==> src/rtl/fpu_pkg.sv <==
// Shared encodings, constants and the round/pack helper for the binary32 execute unit.
package fpu_pkg;

  localparam logic [5:0] OP_COP1   = 6'b010001;
  localparam logic [4:0] FMT_ARITH = 5'b10000;
  localparam logic [4:0] FMT_MFC1  = 5'b00000;
  localparam logic [4:0] FMT_MTC1  = 5'b00100;

  typedef enum logic [5:0] {
    FN_ADD = 6'b000000,
    FN_SUB = 6'b000001,
    FN_MUL = 6'b000010,
    FN_ABS = 6'b000101,
    FN_NEG = 6'b000111
  } funct_e;

  localparam int EXC_OVF = 0;
  localparam int EXC_UNF = 1;
  localparam int EXC_INV = 2;
  localparam int EXC_UNS = 3;

  localparam logic [31:0] QNAN = 32'h7FC0_0000;
  localparam logic [31:0] PINF = 32'h7F80_0000;
  localparam logic [31:0] NINF = 32'hFF80_0000;

  typedef struct packed {
    logic        sign;
    logic [7:0]  exp;
    logic [22:0] man;
  } fp32_t;

  typedef struct packed {
    logic [3:0]  exc;
    logic [31:0] word;
  } fp_res_t;

  // Round-to-nearest-even on a normalised 24-bit significand (leading one at
  // bit 23), then pack with overflow-to-inf and flush-to-zero on underflow.
  function automatic fp_res_t fp_round_pack(input logic              s,
                                            input logic signed [10:0] e,
                                            input logic [23:0]        m,
                                            input logic               g,
                                            input logic               st);
    fp_res_t           r;
    logic [24:0]       mr;
    logic signed [10:0] er;
    r  = '0;
    mr = {1'b0, m} + {24'b0, g & (st | m[0])};
    er = e;
    if (mr[24]) begin
      mr = mr >> 1;
      er = e + 11'sd1;
    end
    if (er >= 11'sd255) begin
      r.word         = s ? NINF : PINF;
      r.exc[EXC_OVF] = 1'b1;
    end else if (er <= 11'sd0) begin
      r.word         = {s, 31'b0};
      r.exc[EXC_UNF] = 1'b1;
    end else begin
      r.word = {s, er[7:0], mr[22:0]};
    end
    return r;
  endfunction

endpackage

==> src/rtl/fpu_cmp.sv <==
// Combinational equality / greater-than compare of two binary32 words.
module fpu_cmp
  import fpu_pkg::*;
(
  input  logic [31:0] a,
  input  logic [31:0] b,
  output logic        feq,
  output logic        fgt
);

  logic               a_nan, b_nan, a_zero, b_zero;
  logic [30:0]        mag_a, mag_b;
  logic signed [31:0] key_a, key_b;

  // Map each operand to a signed key so a plain signed compare gives numeric
  // order; every exponent-0 value collapses to key 0 so -0 == +0.
  always_comb begin
    a_nan  = (a[30:23] == 8'hFF) && (a[22:0] != 23'd0);
    b_nan  = (b[30:23] == 8'hFF) && (b[22:0] != 23'd0);
    a_zero = (a[30:23] == 8'h00);
    b_zero = (b[30:23] == 8'h00);
    mag_a  = a_zero ? 31'd0 : a[30:0];
    mag_b  = b_zero ? 31'd0 : b[30:0];
    key_a  = a[31] ? (32'sd0 - $signed({1'b0, mag_a})) : $signed({1'b0, mag_a});
    key_b  = b[31] ? (32'sd0 - $signed({1'b0, mag_b})) : $signed({1'b0, mag_b});
    feq    = !a_nan && !b_nan && ((a == b) || (a_zero && b_zero));
    fgt    = !a_nan && !b_nan && (key_a > key_b);
  end

endmodule

==> src/rtl/fpu_unit.sv <==
// COP1 single-precision execute unit: add/sub/mul/abs/neg, moves and compares,
// all presented one cycle after the inputs.
module fpu_unit
  import fpu_pkg::*;
(
  input  logic        clk,
  input  logic        rstn,
  input  logic        in_valid,
  input  logic [5:0]  op,
  input  logic [4:0]  fmt,
  input  logic [5:0]  funct,
  input  logic [31:0] fs,
  input  logic [31:0] ft,
  output logic        out_valid,
  output logic [31:0] result,
  output logic [3:0]  exception,
  output logic        feq,
  output logic        fgt
);

  fp32_t a, b;
  assign a = fs;
  assign b = ft;

  logic a_zero, b_zero, a_spec, b_spec;
  assign a_zero = (a.exp == 8'h00);
  assign b_zero = (b.exp == 8'h00);
  assign a_spec = (a.exp == 8'hFF);
  assign b_spec = (b.exp == 8'hFF);

  function automatic logic [5:0] lzc52(input logic [51:0] v);
    logic [5:0] n;
    logic       found;
    n     = '0;
    found = 1'b0;
    for (int i = 51; i >= 0; i--) begin
      if (!found && v[i]) begin
        n     = 6'(51 - i);
        found = 1'b1;
      end
    end
    return n;
  endfunction

  fp_res_t            add_res;
  logic               bs_eff, swap, big_s, sm_s;
  logic [7:0]         big_e, sm_e, d;
  logic [4:0]         dc;
  logic [23:0]        big_m, sm_m;
  logic [50:0]        big_x, sm_x;
  logic [51:0]        sum, norm;
  logic [5:0]         lz;
  logic signed [10:0] e_add;

  // Add/sub: align the smaller magnitude with 27 spare bits so every shift that
  // can still matter is exact, then normalise and round once.
  always_comb begin
    add_res = '0;
    bs_eff  = b.sign ^ (funct == FN_SUB);
    swap    = 1'b0;
    big_s   = 1'b0;
    sm_s    = 1'b0;
    big_e   = '0;
    sm_e    = '0;
    big_m   = '0;
    sm_m    = '0;
    d       = '0;
    dc      = '0;
    big_x   = '0;
    sm_x    = '0;
    sum     = '0;
    norm    = '0;
    lz      = '0;
    e_add   = '0;
    if (a_spec || b_spec) begin
      add_res.word         = QNAN;
      add_res.exc[EXC_INV] = 1'b1;
    end else if (a_zero && b_zero) begin
      add_res.word = 32'h0000_0000;
    end else if (a_zero) begin
      add_res.word = {bs_eff, b.exp, b.man};
    end else if (b_zero) begin
      add_res.word = fs;
    end else begin
      swap  = {b.exp, b.man} > {a.exp, a.man};
      big_s = swap ? bs_eff : a.sign;
      sm_s  = swap ? a.sign : bs_eff;
      big_e = swap ? b.exp : a.exp;
      sm_e  = swap ? a.exp : b.exp;
      big_m = swap ? {1'b1, b.man} : {1'b1, a.man};
      sm_m  = swap ? {1'b1, a.man} : {1'b1, b.man};
      d     = big_e - sm_e;
      dc    = (d > 8'd27) ? 5'd27 : d[4:0];
      big_x = {big_m, 27'b0};
      sm_x  = {sm_m, 27'b0} >> dc;
      if (big_s == sm_s) sum = {1'b0, big_x} + {1'b0, sm_x};
      else               sum = {1'b0, big_x} - {1'b0, sm_x};
      if (sum == 52'd0) begin
        add_res.word = 32'h0000_0000;
      end else begin
        lz      = lzc52(sum);
        norm    = sum << lz;
        e_add   = $signed({3'b000, big_e}) + 11'sd1 - $signed({5'b00000, lz});
        add_res = fp_round_pack(big_s, e_add, norm[51:28], norm[27], |norm[26:0]);
      end
    end
  end

  fp_res_t            mul_res;
  logic               mul_s;
  logic [47:0]        prod;
  logic signed [10:0] e_mul;

  // Multiply: 24x24 significand product, one-bit normalise, shared rounding.
  always_comb begin
    mul_res = '0;
    mul_s   = a.sign ^ b.sign;
    prod    = '0;
    e_mul   = '0;
    if (a_spec || b_spec) begin
      mul_res.word         = QNAN;
      mul_res.exc[EXC_INV] = 1'b1;
    end else if (a_zero || b_zero) begin
      mul_res.word = {mul_s, 31'b0};
    end else begin
      prod  = 48'({1'b1, a.man}) * 48'({1'b1, b.man});
      e_mul = $signed({3'b000, a.exp}) + $signed({3'b000, b.exp}) - 11'sd127;
      if (prod[47])
        mul_res = fp_round_pack(mul_s, e_mul + 11'sd1, prod[47:24], prod[23], |prod[22:0]);
      else
        mul_res = fp_round_pack(mul_s, e_mul, prod[46:23], prod[22], |prod[21:0]);
    end
  end

  logic [31:0] nxt_result;
  logic [3:0]  nxt_exc;

  // Instruction decode selects which datapath result is registered.
  always_comb begin
    nxt_result = '0;
    nxt_exc    = '0;
    if (op == OP_COP1) begin
      if (fmt == FMT_ARITH) begin
        case (funct_e'(funct))
          FN_ADD, FN_SUB: begin
            nxt_result = add_res.word;
            nxt_exc    = add_res.exc;
          end
          FN_MUL: begin
            nxt_result = mul_res.word;
            nxt_exc    = mul_res.exc;
          end
          FN_ABS: nxt_result = {1'b0, fs[30:0]};
          FN_NEG: nxt_result = {~fs[31], fs[30:0]};
          default: nxt_exc[EXC_UNS] = 1'b1;
        endcase
      end else if (fmt == FMT_MFC1 || fmt == FMT_MTC1) begin
        nxt_result = ft;
      end
    end
  end

  logic cmp_eq, cmp_gt;

  fpu_cmp u_cmp (
    .a   (fs),
    .b   (ft),
    .feq (cmp_eq),
    .fgt (cmp_gt)
  );

  // Output register; reset takes priority over any issued op.
  always_ff @(posedge clk) begin
    if (!rstn) begin
      out_valid <= 1'b0;
      result    <= '0;
      exception <= '0;
      feq       <= 1'b0;
      fgt       <= 1'b0;
    end else begin
      out_valid <= in_valid;
      result    <= nxt_result;
      exception <= nxt_exc;
      feq       <= cmp_eq;
      fgt       <= cmp_gt;
    end
  end

endmodule

==> config.mk <==
export PLATFORM = asap7
export DESIGN_NAME = fpu_unit
export DESIGN_NICKNAME = d
export VERILOG_FILES = /design/src/rtl/fpu_pkg.sv /design/src/rtl/fpu_cmp.sv /design/src/rtl/fpu_unit.sv
export SDC_FILE = /design/constraint.sdc
export NUM_CORES = 2
export LEC_CHECK = 0
export BUFFER_PORTS_ARGS = -buffer_cell BUFx2_ASAP7_75t_R
export CORE_MARGIN = 2
export CORE_UTILIZATION = 30
export CORNER = BC
export DETAILED_ROUTE_END_ITERATION = 8
export PLACE_DENSITY = 0.55
export SLEW_MARGIN = 20
export SYNTH_ARGS = -nofsm -noshare
export SYNTH_HDL_FRONTEND = slang
export SYNTH_HIERARCHICAL = 1
export SYNTH_MINIMUM_KEEP_SIZE = 0
export SYNTH_SLANG_ARGS = --single-unit
==> constraint.sdc <==
# times in ps, capacitances in fF
create_clock -name clk -period 3250 [get_ports clk]
set_input_delay 487.5 -clock clk [delete_from_list [all_inputs] [get_ports clk]]
set_output_delay 487.5 -clock clk [all_outputs]
set_load 3 [all_outputs]
==> flow_metrics.py <==
metrics = {
    "sta": {
        "timing.final.crit_share": 0.6425,
        "worst_slack_ps": 1162,
        "max_freq_mhz": 478.9,
        "final_max_slew_viol_count": 0,
        "hold_violations": 0,
        "hold_slack_ps": 464.0,
        "tns_ps": 0,
        "rsz0062_at_grt": "false",
        "worstMarginPinSlew_ps": 237.5,
        "setup_violations": 0,
        "min_period_ps": 2088,
        "relSlewSlack": 0.2577,
    },
    "final_layout": {
        "drive_gt1_frac": 0.3875,
        "diodes": 0,
        "areaGrowthSynthToFinish_pct": -0.2318,
        "multi_input_area_um2": 534.0,
        "regArea_um2": 11.37,
        "final_nets": 6105,
        "fillCellCount": 9732,
    },
    "synthesis": {
        "syn_area_um2": 616.4,
        "synth_ff_type": "DFFHQNx1",
        "synthArstFlopShare": 0,
        "ys_types": 59,
        "synth_warnings": 33,
        "synth_area_per_cell_um2": 0.1073,
        "seq_area_frac_synth": 0.01845,
        "synth_cells": 5742,
        "syn_nets": 6294,
        "ys_ff_latch": 39,
    },
    "clocking": {
        "cts_resized": 0,
        "clockBufferDepth": 2,
        "cts.sinks": 39,
        "cts_tree": "built",
        "cts_buffers": 5,
        "cts_htree_levels": 2,
        "hold_buffers": 0,
        "cts_root_buf": "BUFx16f",
        "clkTransAtPathRegs_ps": 13,
        "postCtsSetupBuffers": 0,
    },
    "detailed_routing": {
        "wl_m3_um": 9335,
        "antenna_left": 0,
        "drt-initial-drc-count": 1412,
        "num_vias": 52926,
        "dr.pass1.iters": 4,
        "drc_errors": 0,
        "dr_wl_m4_um": 2678,
        "routedWlPerCell_um": 3.344,
        "wl_um": 19970,
        "wl_m2_um": 7457,
        "vias_per_cell": 8.862,
        "top_layer": "M7",
    },
    "floorplanning": {
        "io_pins": 123,
        "die_x_um": 49.33,
        "row_count": 167,
        "core_um2": 2040,
        "die_area_um2": 2433,
        "initial_core_util": 0.3021,
        "die_y_um": 49.33,
    },
    "critical_path": {
        "cp-end-kind": "register",
        "start_kind": "input pin",
        "crit_path_top_delay_cell": "NAND2x1",
        "cp.arrival_ps": 2119,
        "cp_data_required_time_ps": 3281,
        "max_stage_delay_ps": 108,
        "worst-setup-path-type": "input pin to register",
        "startpoint": "fs[23]",
        "crit_path_end": "result[0]",
        "cp_max_fo": 37,
    },
    "global_routing": {
        "grt_remaining_overflow": 0,
        "grt_pass1_vias": 46094,
        "grt_max_degree": 70,
        "grt_pass1_wl_um": 28650,
        "grt_usage": 0.09455,
    },
    "placed_design": {
        "hpwl_um": 15130,
        "finalWeightedCongestion": 0.6204,
        "dp_slack_ps": 1105,
        "io_buffers": 122,
    },
    "worst_hold_path": {
        "hold_class": "input pin to register",
        "holdPathStages": 2,
    },
    "outcome": {
        "status": "completed",
    },
    "flow_run": {
        "maxCapViolations": 0,
    },
}
[routing by layer]
metal	up-vias	global-route usage
M7	-	0.0001357
M6	2	0.0005028
M5	6	0.01369
M4	332	0.02558
M3	4279	0.1854
M2	30352	0.2335
M1	17955	-
[Yosys cell counts (4+ instances only)]
| cell type | instances | area share |
|---|---|---|
| XNOR2x2 | 319 | 0.083 |
| OR2x2 | 125 | 0.018 |
| AO22x1 | 17 | 0.0036 |
| XOR2x2 | 117 | 0.030 |
| NOR2x1 | 137 | 0.019 |
| MAJx2 | 85 | 0.018 |
| OR4x1 | 111 | 0.018 |
| OA22x2 | 17 | 0.0040 |
| OAI21x1 | 69 | 0.013 |
| AO222x2 | 5 | 0.0014 |
| AO221x1 | 87 | 0.021 |
| NAND3x1 | 33 | 0.0086 |
| NAND2x2 | 4 | 0.00095 |
| AOI211x1 | 46 | 0.013 |
| AO211x2 | 44 | 0.017 |
| DFFHQNx1 | 39 | 0.018 |
| OAI22x1 | 14 | 0.0033 |
| INVx1 | 966 | 0.069 |
| AO21x1 | 308 | 0.044 |
| OA31x2 | 43 | 0.015 |
| AOI21x1 | 93 | 0.018 |
| AOI22x1 | 28 | 0.0066 |
| NOR3x1 | 35 | 0.0091 |
| OA211x2 | 97 | 0.018 |
| OR3x1 | 197 | 0.028 |
| OR5x1 | 34 | 0.0064 |
| AO31x2 | 33 | 0.012 |
| BUFx6f | 12 | 0.0028 |
| NAND2x1 | 250 | 0.035 |
| AND3x1 | 199 | 0.028 |
| AND2x2 | 822 | 0.12 |
| BUFx4f | 13 | 0.0025 |
| BUFx3 | 36 | 0.0051 |
| BUFx2 | 300 | 0.035 |
| AO33x2 | 8 | 0.0019 |
| FAx1 | 468 | 0.15 |
| AND5x1 | 36 | 0.0068 |
| AND4x1 | 119 | 0.020 |
| AO32x1 | 88 | 0.017 |
| OA221x2 | 7 | 0.0026 |
| OA222x2 | 12 | 0.0034 |
| OA21x2 | 212 | 0.035 |
| OA33x2 | 10 | 0.0024 |
| AOI221x1 | 27 | 0.0089 |
[final cells by class]
type	count	area share
inverter	969	0.06906
multi-input combinational	4372	0.8683
clock inverter	2	0.0002845
timing repair buffer	166	0.02101
sequential	39	0.01849
tap	418	0.01982
clock buffer	6	0.002987
[per-stage QoR]
stage | instances | cell area, um2 | util
6_report | 5972 | 615.0 | 0.3014
5_1_grt | 5972 | 615.0 | 0.3014
4_1_cts | 5970 | 614.6 | 0.3012
3_3_place_gp | 5962 | 612.6 | 0.3002
2_1_floorplan | 5742 | 616.4 | -
3_5_place_dp | 5962 | 612.6 | 0.3002
[registers in the layout, indices dropped and copies added (netlist names)]
name       flops
feq            1
exception      4
out_valid      1
result        32
fgt            1
[worst min-delay path by stage]
stage             start   endpoint  slack, ps
6_report       in_valid  out_valid        464
5_1_grt        in_valid  out_valid        463
4_1_cts        in_valid  out_valid        460
3_5_place_dp   in_valid  out_valid        502
3_3_place_gp   in_valid  out_valid        501
2_1_floorplan  in_valid  out_valid        490
[layout by cell type (no fill, tap or decap), types with 87 or more instances in the layout]
| cell type | synthesis | layout |
|---|---|---|
| AND2x2 | 822 | 822 |
| AND3x1 | 199 | 199 |
| AND4x1 | 119 | 119 |
| AO21x1 | 308 | 308 |
| AO221x1 | 87 | 87 |
| AO32x1 | 88 | 88 |
| AOI21x1 | 93 | 93 |
| BUFx2 | 300 | 122 |
| FAx1 | 468 | 468 |
| INVx1 | 966 | 966 |
| NAND2x1 | 250 | 250 |
| NOR2x1 | 137 | 137 |
| OA211x2 | 97 | 97 |
| OA21x2 | 212 | 212 |
| OR2x2 | 125 | 125 |
| OR3x1 | 197 | 197 |
| OR4x1 | 111 | 111 |
| XNOR2x2 | 319 | 319 |
| XOR2x2 | 117 | 117 |
[worst max-delay path, delay by kind of cell]
family,cells,cell delay [ps]
compound gates,13,438
simple gates,23,1024
buf+inv,3,112
[kinds of logic after synthesis]
kind of cell,count (synthesis),synth area share
buffers and inverters,1331,0.1152
AO/OA/AOI/OAI,1269,0.2616
AND/OR/NAND/NOR,2113,0.3180
adder cells (fa/ha/maj),553,0.1731
XOR/XNOR,437,0.1137
flip-flops,39,0.01845
Power is left out: the tool's default activity adds up to more than one toggle a clock period on the data nets, which glitch-free logic cannot reach.
